==> src/rtl/parking_gate_controller.sv <==
// Entry/exit lane sequencer for the normal parking area: arbitrates the shared lane, drives the barrier, and
// emits one entry/exit pulse per completed passage. Define GATE_TIMEOUT_EN to enable the barrier timeout.
module parking_gate_controller #(
    parameter int MAXIMUM      = 20,
    parameter int GATE_TIMEOUT = 50
) (
    input  logic       clk,
    input  logic       reset,
    input  logic       entry_req,
    input  logic       exit_req,
    input  logic       car_passed,
    input  logic [4:0] slots,
    output logic       gate_open,
    output logic       dir_in,
    output logic       entry_pulse,
    output logic       exit_pulse,
    output logic       timeout_pulse,
    output logic       lot_full,
    output logic       busy
);

    typedef enum logic [1:0] {
        IDLE     = 2'd0,
        OPEN_IN  = 2'd1,
        OPEN_OUT = 2'd2,
        CLOSE    = 2'd3
    } state_t;

    state_t r_state;
    state_t w_next_state;
    logic   r_last_in;
    logic   w_last_in_next;
    logic   r_gate_open;
    logic   r_dir_in;
    logic   r_entry_pulse;
    logic   r_exit_pulse;
    logic   r_lot_full;
    logic   r_busy;
    logic   w_entry_ok;
    logic   w_exit_ok;
    logic   w_is_open;
    logic   w_entry_done;
    logic   w_exit_done;
    logic   w_timeout;
    logic   w_timer_hit;

    // Eligibility looks at the live slot count, not the registered lot_full flag.
    assign w_entry_ok = entry_req && (slots != 5'd0);
    assign w_exit_ok  = exit_req  && (slots != 5'(MAXIMUM));
    assign w_is_open  = (r_state == OPEN_IN) || (r_state == OPEN_OUT);

`ifdef GATE_TIMEOUT_EN
    logic [5:0] r_timer;
    logic [5:0] w_timer_next;
    logic       r_timeout_pulse;

    // Held at zero outside OPEN, so every OPEN visit starts counting from 0.
    assign w_timer_next = w_is_open ? (r_timer + 6'd1) : 6'd0;
    assign w_timer_hit  = w_is_open && (r_timer == 6'(GATE_TIMEOUT - 1));

    always_ff @(posedge clk or posedge reset) begin
        if (reset) begin
            r_timer         <= 6'd0;
            r_timeout_pulse <= 1'b0;
        end else begin
            r_timer         <= w_timer_next;
            r_timeout_pulse <= w_timeout;
        end
    end

    assign timeout_pulse = r_timeout_pulse;
`else
    // GATE_TIMEOUT stays in the parameter list so both builds share one interface.
    assign w_timer_hit   = 1'b0 && (GATE_TIMEOUT != 0);
    assign timeout_pulse = 1'b0;
`endif

    always_comb begin
        // NOTE: every combinational output gets a default first so no path can infer a latch.
        w_next_state   = r_state;
        w_last_in_next = r_last_in;
        w_entry_done   = 1'b0;
        w_exit_done    = 1'b0;
        w_timeout      = 1'b0;
        case (r_state)
            IDLE: begin
                // On a tie the direction not granted last time wins.
                if (w_entry_ok && (!w_exit_ok || !r_last_in)) begin
                    w_next_state   = OPEN_IN;
                    w_last_in_next = 1'b1;
                end else if (w_exit_ok) begin
                    w_next_state   = OPEN_OUT;
                    w_last_in_next = 1'b0;
                end
            end
            OPEN_IN, OPEN_OUT: begin
                if (car_passed) begin
                    w_next_state = CLOSE;
                    w_entry_done = (r_state == OPEN_IN);
                    w_exit_done  = (r_state == OPEN_OUT);
                end else if (w_timer_hit) begin
                    w_next_state = CLOSE;
                    w_timeout    = 1'b1;
                end
            end
            CLOSE: begin
                if (!car_passed) w_next_state = IDLE;
            end
            default: w_next_state = IDLE;
        endcase
    end

    // Outputs are registered from the next state so they line up with the state register.
    always_ff @(posedge clk or posedge reset) begin
        if (reset) begin
            // NOTE: sequential state uses non-blocking assignments so all flops update together.
            r_state       <= IDLE;
            r_last_in     <= 1'b0;
            r_gate_open   <= 1'b0;
            r_dir_in      <= 1'b0;
            r_entry_pulse <= 1'b0;
            r_exit_pulse  <= 1'b0;
            r_lot_full    <= 1'b0;
            r_busy        <= 1'b0;
        end else begin
            r_state       <= w_next_state;
            r_last_in     <= w_last_in_next;
            r_gate_open   <= (w_next_state == OPEN_IN) || (w_next_state == OPEN_OUT);
            r_dir_in      <= (w_next_state == OPEN_IN);
            r_entry_pulse <= w_entry_done;
            r_exit_pulse  <= w_exit_done;
            r_lot_full    <= (slots == 5'd0);
            r_busy        <= (w_next_state != IDLE);
        end
    end

    assign gate_open   = r_gate_open;
    assign dir_in      = r_dir_in;
    assign entry_pulse = r_entry_pulse;
    assign exit_pulse  = r_exit_pulse;
    assign lot_full    = r_lot_full;
    assign busy        = r_busy;

endmodule

==> config.mk <==
export PLATFORM = ihp-sg13g2
export DESIGN_NAME = parking_gate_controller
export DESIGN_NICKNAME = d
export VERILOG_FILES = /design/src/rtl/parking_gate_controller.sv
export SDC_FILE = /design/constraint.sdc
export NUM_CORES = 1
export LEC_CHECK = 0
export CORE_AREA = 18 18 81 84
export CTS_BUF_LIST = sg13g2_buf_4 sg13g2_buf_8
export CTS_CLUSTER_SIZE = 8
export DETAILED_ROUTE_END_ITERATION = 12
export DIE_AREA = 0 0 99 102
export DONT_BUFFER_PORTS = 1
export PLACE_DENSITY = 0.31
export REMOVE_ABC_BUFFERS = 1
export SKIP_LAST_GASP = 1
export SYNTH_ARGS = -nofsm -noshare
export SYNTH_HDL_FRONTEND = slang
export SYNTH_SLANG_ARGS = --single-unit
==> constraint.sdc <==
create_clock -name clk -period 0.9 [get_ports clk]
set_clock_uncertainty 0.05 [all_clocks]
set_input_delay 0.09 -clock clk [delete_from_list [all_inputs] [get_ports clk]]
set_output_delay 0.09 -clock clk [all_outputs]
set_load 0.03 [all_outputs]
# Word-level counts from Yosys, hierarchy flattened
# Cells that the tools add are included.
[totals]
reg_bits = 9
[op_classes]
n_reduce_logical = 14
n_eq_ne = 6
n_mux = 11
[op_table]
columns = ["operator", "count"]
rows = [
  ["$mux 2", 4],
  ["$eq 2x2->1 const B", 3],
  ["$mux 1", 6],
  ["$pmux 2 s3", 1],
  ["$logic_not 5->1", 1],
  ["$ne 5x5->1 const B", 1],
  ["$reduce_bool 5->1", 1],
  ["$eq 2x1->1 const B", 2],
  ["$reduce_bool 2->1", 2],
  ["$logic_and 1x1->1", 3],
  ["$logic_not 1->1", 2],
  ["$logic_not 2->1", 1],
  ["$logic_or 1x1->1", 2],
  ["$reduce_and 2->1", 1],
  ["$reduce_or 2->1", 1],
]

# Logic depth before layout (Yosys ltp)
# Gate-level depths: netlist of run 1.
[depth]
ltp_word = 9
mapped_depth = 5

# Least setup slack after synthesis of run 1
# No wires, ideal clock.
[synth_timing]
kind = "flip-flop to flip-flop"
start = "reg r_state[1]"
end = "reg r_dir_in, in the netlist dir_in"
synth_period_minus_slack_ps = 783
t_arrival_ps = 603
setup_slack_ps = 117
n_path_buf = 0
path_stages_with_launch = 4
required_time_ps = 720
setup_time_ps = 130
cell_sequence = "dfrbpq_1 nor2_1 nand3_1 o21ai_1"
[synth_via]
elab_chain_cells = 4
word_cells_on_any_way = 11
[synth_lines]
columns = ["element", "line_no", "text"]
rows = [
  ["start: declaration", "29", "state_t r_state;"],
  ["start signal: assignment", "126", "r_state <= w_next_state;"],
  ["$eq 2x1->1, or another cell as far along", "85", "case (r_state)"],
  ["$reduce_or 2->1 / $mux 2 (equally long branches)", "85, 88", ""],
  ["$pmux 2 s3 *", "85", ""],
  ["$eq 2x1->1 *", "129", "r_dir_in <= (w_next_state == OPEN_IN);"],
  ["end signal: assignment", "129", ""],
  ["end: declaration", "34", "logic r_dir_in;"],
]
# Mark *: on every way between the ends. The rest lies on a longest branch, timed or not.
# A chain may end at the register's enable or synchronous reset.

# Final worst setup path of run 1
[layout_timing]
start = "reg r_state[0]"
end = "reg r_dir_in, in the netlist dir_in"
# Same word-level chain as after synthesis.

==> results by group, run 1 <==
Final layout
  – Fin area: 844 um^2
  – Finished Layout Cells: 51
  – Inserted Diodes: 0
  – Nets: 62
  – Post-Route Utilization: 21.0%
  – Multi-input gate area: 252 um^2
  – Fill count: 297
  – Share of post-route cells with drive strength above 1: 11.8%
  – Register area: 441 um^2
  – Layout Area Growth over Synthesis: 13.1%

GRT
  – Grt total ovfl: 0
  – GR Util All Layers: 2.15%
  – Vias in the first global route: 330
  – Initial antenna violation count: 0
  – Largest net degree at the start of global routing: 9
  – First-pass GRT wire length: 2.14 mm

CTS
  – H-tree levels: 1
  – Hold Buf Count CTS: 2
  – Post-CTS Setup Repair Bufs: 0
  – CTS max path bufs: 2
  – CTS tree: built
  – Worst-Skew Late Latency: 0.17 ns
  – TritonCTS buffer count: 3
  – # resized after CTS: 0
  – Clock Sinks: 9
  – CTS clock-pin slew for the worst setup and hold paths: 0.04 ns
  – Clk root buf: buf_4

Detailed routing
  – Post-DRT Antenna Nets: 0
  – DR pass1 iterations: 4
  – Routed vias/inst: 5.71
  – Via count: 291
  – Drt first-iter violations: 15
  – WL final: 1.38 mm
  – Post-route DRC: 0
  – Routed wire per std cell: 27.0 um

Worst hold path
  – Hold EP: busy$_DFF_PP0_
  – Worst min-delay path startpoint: entry_req
  – Hold Path Stages: 2
  – Worst min-delay path class: input pin to flop

Run
  – Max-Cap Viols: 0

Timing
  – Slew Viols, Final: 0
  – Worst slew margin: 91.7%
  – Endpoints failing setup: 0
  – Period utilisation layout: 85.3%
  – Worst-Margin Slew: 0.207 ns
  – Sum Neg Setup Slack: 0 ns
  – Max Clk Rate: 1.30 GHz
  – Final hold vios: 0
  – RSZ-0062 raised after global routing: false
  – Pins over their fanout limit: 0
  – Min Tclk post-route: 0.767 ns

Synth
  – Sequential fraction of the synthesis area: 59.1%
  – #FFs+latches synth: 9
  – Dominant synthesized flop cell: dfrbpq_1
  – Netlist cell types: 19
  – Synthesized area per cell: 17.3 um^2
  – Post-Syn Area: 746 um^2
  – Synth Warn #: 1
  – Synth top area cells: dfrbpq_1 59%, a21oi_1 4.9%, a22oi_1 4.4%, nand2_1 3.9%, inv_1 3.7%
  – Cell count after synthesis: 43
  – Synth top area share: 59.1%
  – Area leader, netlist: dfrbpq_1

Critical path
  – Reg2Reg Depth: 3
  – CP required: 0.88 ns
  – Setup crit end kind: flop
  – Reg2Reg Setup Slack: 0.13 ns
  – R2R Path Start: r_state[0]$_DFF_PP0_
  – FF-to-FF End: dir_in$_DFF_PP0_
  – Worst Path Max Fanout: 3
  – Crit Path Class: flop to flop
  – CP Launch Type: flop
  – CP arrival: 0.75 ns

Die
  – Total die area: 10100 um^2
  – Io pins: 17
  – Die Wd: 99 um
  – Tap Cells: 0
  – Die Ht: 102 um
  – # rows: 17
  – Initial Util: 18.6%
  – CORE AREA: 4010 um^2

Place
  – Placed Instances: 45
  – GP Congestion: 0.533
  – Number of port buffers: 0
  – Placed Area: 762 um^2
  – DP HPWL: 1.12 mm

Power and ir drop
  – Pint: 0.000814 W
  – Logic pwr share: 11.5%
  – Leakage: 198 nW
  – Clock share of power: 20.8%
  – PwrDens: 1220 nW/um^2
  – Switching part of the total power: 21.1%
  – Psw: 0.000218 W
  – Worst ir drop on vdd: 0.00230 V
  – Reg power frac: 67.7%
  – Tot Pwr: 0.00103 W

Status
  – Status: finished, final reports clean
## critical path, stage by stage (launching register included)
cell	delay (ns)
dfrbpq_1	0.20
nor2_1	0.09
nand3_1	0.17
o21ai_1	0.12
## cell type report
type,count,share of cell area (%)
flip-flops and latches,9,52.3
multi-input cells,26,29.9
repair buffers,5,6.67
clock buffers,3,5.16
inverters,6,4.52
tie cells,1,0.860
clock inverters,1,0.645
## kinds of logic (layout without fill, tap and decap cells)
| logic type | Yosys count | in the layout | synth area share (%) |
|---|---|---|---|
| compound gates | 9 | 9 | 11.7 |
| buf+inv | 7 | 15 | 6.08 |
| other cells | 1 | 1 | 0.973 |
| simple gates | 16 | 16 | 20.2 |
| xor+xnor | 1 | 1 | 1.95 |
| flops | 9 | 9 | 59.1 |
## through the flow
stage | setup WS (ns) | hold slack [ns]
after floorplan | 0.117 | 0.130
after global placement | 0.110 | 0.137
after detailed placement | 0.109 | 0.135
after CTS | 0.134 | 0.0127
after global routing | 0.0660 | 0.0338
final | 0.133 | 0.0140
## per-layer routing
| metal | routed length, um | vias to the layer above | global-route usage (%) | part of all wire [%] |
|---|---|---|---|---|
| Metal1 | - | 166 | - | - |
| Metal2 | 640 | 118 | 4.75 | 47 |
| Metal3 | 712 | 5 | 3.90 | 52 |
| Metal4 | 18 | 2 | 0 | 1.3 |
| Metal5 | 3 | - | 0 | 0.22 |
## layout by cell type, fill, tap and decap left out
cell type	n
and2_1	1
nor2_1	2
tielo	1
nand3_1	2
inv_1	6
xor2_1	1
buf_4	3
or3_2	1
nand3b_1	1
buf_1	2
and3_1	1
inv_4	1
dfrbpq_1	9
buf_2	1
dlygate4sd3_1	2
nand2b_1	1
a21oi_1	4
o21ai_1	2
nand2_1	4
a22oi_1	3
or3_1	1
nor3_1	2
## cells in the mapped netlist (2+ instances only)
| master | count |
|---|---|
| dfrbpq_1 | 9 |
| inv_1 | 5 |
| a21oi_1 | 4 |
| nand2_1 | 4 |
| a22oi_1 | 3 |
| nand3_1 | 2 |
| nor2_1 | 2 |
| nor3_1 | 2 |
| o21ai_1 | 2 |
## flip-flops by register name (all words and copies together) (netlist names)
| name | count |
|---|---|
| r_state | 2 |
| busy | 1 |
| dir_in | 1 |
| entry_pulse | 1 |
| exit_pulse | 1 |
| gate_open | 1 |
| lot_full | 1 |
| r_last_in | 1 |
## power by group through the flow
stage / clock network (W) / logic, W / registers (W)
4_1_cts: 0.000219 / 0.000119 / 0.000702
5_1_grt: 0.000241 / 0.000138 / 0.000706
2_1_floorplan: 0 / 0.0000834 / 0.000698
3_3_place_gp: 0 / 0.000116 / 0.000709
6_report: 0.000214 / 0.000119 / 0.000698
3_5_place_dp: 0 / 0.000114 / 0.000706
## worst max path at each step
stage,startpoint,endpoint,slack [ns],depth (start not counted)
5_1_grt,r_state[0]$_DFF_PP0_,dir_in$_DFF_PP0_,0.07,3
4_1_cts,r_state[0]$_DFF_PP0_,dir_in$_DFF_PP0_,0.13,3
3_3_place_gp,r_state[1]$_DFF_PP0_,dir_in$_DFF_PP0_,0.11,3
2_1_floorplan,r_state[1]$_DFF_PP0_,dir_in$_DFF_PP0_,0.12,3
3_5_place_dp,slots[0],gate_open$_DFF_PP0_,0.11,4
6_report,r_state[0]$_DFF_PP0_,dir_in$_DFF_PP0_,0.13,3
Power figures use the tool's default switching activity.
==> run 2, diff against run 1 <==
ABC_AREA = 1   (was unset)
PLACE_DENSITY = 0.32   (was 0.31)
==> run 2 against run 1 <==
  * Clock power down 3%
  * Global-route usage shrank 0.14 points
  * Setup slack got worse by 0.069 ns
  * Core utilization grew 0.95 points
  * Critical path depth up 4
  * Critical endpoint is now gate_open$_DFF_PP0_
  * Largest cell class unchanged
==> results by group, run 2 <==
Critical path
  – CP Launch Type: flop
  – CP dominant cell by count: nand2_2
  – Crit Path Class: flop to flop
  – CP bufs+invs: 1 (+1)
  – Critical path's slowest cell: dfrbpq_2
  – Setup crit end kind: flop
  – Cells along the critical path: inv_2 -> nand2_2 -> nor2_2 -> nand3_1 -> nor2b_2 -> nand2_2 -> nand2_2
  – Worst Path Max Fanout: 4 (+1)
  – CP required: 0.90 ns (+0.02 ns)
  – CP arrival: 0.84 ns (+0.09 ns)
  – Family with the most delay on the worst path: simple AND/OR/NAND/NOR gates
  – Largest stage delay, worst path: 0.19 ns (about the same)

Die
  – Initial Util: 19.4% (+0.77 points)
  – Die Ht: 102 um (unchanged)
  – Tap Cells: 0 (unchanged)
  – CORE AREA: 4010 um^2 (unchanged)
  – Io pins: 17 (unchanged)
  – Die Wd: 99 um (unchanged)
  – # rows: 17 (unchanged)
  – Total die area: 10100 um^2 (unchanged)

Synth
  – Dominant synthesized flop cell: dfrbpq_1
  – Synth top area cells: dfrbpq_1 57%, nand2_1 10%, nand3_1 7.0%, inv_1 4.9%, nand2_2 4.2%
  – #FFs+latches synth: 9 (unchanged)
  – Netlist cell types: 15 (-4)
  – Post-Syn Area: 777 um^2 (+4.1%)
  – Area leader, netlist: dfrbpq_1
  – Synth top area share: 56.8% (-2.4 points)
  – Xor and xnor area share after synthesis: 0% (-1.9 points)
  – Synth Warn #: 1 (unchanged)
  – Cell count after synthesis: 50 (+16%)
  – Cell with the most instances after synthesis: nand2_1
  – Largest family of logic cells by synthesized area: simple AND/OR/NAND/NOR gates
  – Synthesized area per cell: 15.5 um^2 (-10%)
  – Mux share of post-synthesis cell area: 0% (unchanged)
  – Simple-Gate Fraction of Synth Area: 32.9% (+13 points)
  – Sequential fraction of the synthesis area: 56.8% (-2.4 points)
  – Synth top cells by count: 11 x nand2_1, 9 x dfrbpq_1, 7 x inv_1
  – Post-synthesis compound-gate area fraction: 1.17% (-10 points)

Detailed routing
  – DR pass1 iterations: 4 (unchanged)
  – Post-route DRC: 0 (unchanged)
  – Drt first-iter violations: 11 (-4)
  – Routed vias/inst: 5.07 (-11%)
  – Post-DRT Antenna Nets: 0 (unchanged)
  – WL final: 1.34 mm (-2.6%)
  – Routed wire per std cell: 22.7 um (-16%)
  – Via count: 299 (+2.7%)

Final layout
  – Max reg flops: 2 (unchanged)
  – Inserted Diodes: 0 (unchanged)
  – Biggest register: r_state
  – Share of post-route cells with drive strength above 1: 27.1% (+15 points)
  – Highest-count cells in the layout ignoring fill and taps: 10 x nand2_1, 8 x inv_1, 7 x dfrbpq_1
  – Nets: 70 (+13%)
  – Commonest non-fill, non-tap cell in the layout: nand2_1
  – Layout Area Growth over Synthesis: 13.6%

CTS
  – CTS max path bufs: 2 (unchanged)
  – Clock Sinks: 9 (unchanged)
  – CTS tree: built
  – CTS clock-pin slew for the worst setup and hold paths: 0.04 ns (about the same)
  – TritonCTS buffer count: 3 (unchanged)
  – H-tree levels: 1 (unchanged)
  – Clk root buf: buf_4
  – Worst-Skew Late Latency: 0.16 ns (about the same)

Timing
  – Final hold vios: 0 (unchanged)
  – Worst setup margin: 0.0636 ns (-0.0690 ns)
  – Max Clk Rate: 1.20 GHz (-8.2%)
  – Period utilisation layout: 92.9% (+7.7 points)
  – RSZ-0062 raised after global routing: true
  – Slew Viols, Final: 0 (unchanged)
  – Min Tclk post-route: 0.836 ns (+0.0690 ns)
  – Worst slew margin: 93.0% (+1.3 points)
  – Worst-Margin Slew: 0.175 ns (-0.0324 ns)
  – Endpoints failing setup: 0 (unchanged)
  – Pins over their fanout limit: 0 (unchanged)

Place
  – Number of port buffers: 0 (unchanged)
  – Pre-CTS setup slack: 0.0407 ns (-0.0686 ns)
  – DP HPWL: 1.12 mm (about the same)
  – GP Congestion: 0.457 (-14%)

GRT
  – Largest net degree at the start of global routing: 8 (-1)
  – Vias in the first global route: 308 (-6.7%)
  – GRT Metal4 Usage: 0% (unchanged)
  – First-pass GRT wire length: 2.04 mm (-4.7%)
  – Routing usage on Metal3: 2.97% (-0.93 points)
  – Initial antenna violation count: 0 (unchanged)
  – Grt total ovfl: 0 (unchanged)
  – GRT Metal2 Usage: 5.31% (+0.56 points)
  – GR Util All Layers: 2.01% (-0.14 points)
  – Busiest grt layer: Metal2

Power and ir drop
  – Leakage: 196 nW (-1.4%)
  – PwrDens: 1330 nW/um^2 (+9.1%)
  – Worst ir drop on vdd: 0.00453 V (+97%)
  – Tot Pwr: 0.00118 W (+14%)

Run
  – Max-Cap Viols: 0 (unchanged)

Status
  – Status: finished, final reports clean

Worst hold path
  – Worst min-delay path class: input pin to flop
==> run 2: cell types whose count changed in the layout (fill, tap and decap cells not counted), moves of 4 or more <==
cell,change
nand2_2,+4
nand2_1,+6
a21oi_1,-4
nand3_1,+4
==> run 2: path summary, 6_finish.rpt <==
check,endpoint,cells past startpoint,startpoint,slack (ns)
min,r_last_in$_DFFE_PP0P_,2,entry_req,0.02
min reg2reg,exit_pulse$_DFF_PP0_,2,r_state[1]$_DFF_PP0_,0.23
max reg2reg,gate_open$_DFF_PP0_,7,r_state[0]$_DFF_PP0_,0.06
min in group asynchronous,r_state[1]$_DFF_PP0_,1,reset,0.15
max,gate_open$_DFF_PP0_,7,r_state[0]$_DFF_PP0_,0.06
max in group asynchronous,entry_pulse$_DFF_PP0_,2,reset,0.50
==> run 2: worst register-to-register path: stages (launching register included) <==
cell and delay (ns):
dfrbpq_2 0.19, inv_2 0.04, nand2_2 0.07, nor2_2 0.06, nand3_1 0.12, nor2b_2 0.12, nand2_2 0.03, nand2_2 0.04
==> run 2: through the flow <==
stage | setup TNS [ns] | util, % | hold slack, ns | area (um^2) | std cells
2_1_floorplan | 0 | - | 0.162 | 769 | 49
3_3_place_gp | 0 | 19.5 | 0.181 | 784 | 51
3_5_place_dp | 0 | 19.5 | 0.173 | 784 | 51
4_1_cts | 0 | 21.2 | 0.0144 | 849 | 56
5_1_grt | -0.000963 | 22.0 | 0.0152 | 882 | 59
6_report | 0 | 22.0 | 0.0174 | 882 | 59
==> run 2: cell families (layout without fill, tap and decap cells) <==
| family | after synthesis | after routing |
|---|---|---|
| buf+inv | 10 | 19 |
| flops | 9 | 9 |
| compound gates | 1 | 1 |
| simple gates | 29 | 29 |
| other cells | 1 | 1 |
==> run 2: power breakdown <==
part           internal [W]  switching, W
Clock              0.000125     0.0000814
Combinational     0.0000849      0.000103
Sequential         0.000688     0.0000940
Total              0.000898      0.000279
==> run 2: cell type report <==
| class | count | area [um^2] |
|---|---|---|
| repair buffers | 6 | 52.6 |
| fillers | 300 | 3130 |
| multi-input cells | 30 | 272 |
| flip-flops and latches | 9 | 445 |
| inverters | 9 | 56.2 |
| clock buffers | 3 | 43.5 |
| clock inverters | 1 | 5.44 |
| tie cells | 1 | 7.26 |
==> run 2: what timing repair did <==
item	CTS	global route
endpoints found under the hold margin	1	0
hold buffers	1	0
gates resized for setup	0	4
endpoints found under the setup margin	0	3
setup buffers	0	3
==> run 2: metal layers <==
layer	vias up	wire length [um]
Metal2	123	727
Metal3	2	590
Metal5	-	0
Metal1	174	-
Metal4	0	21
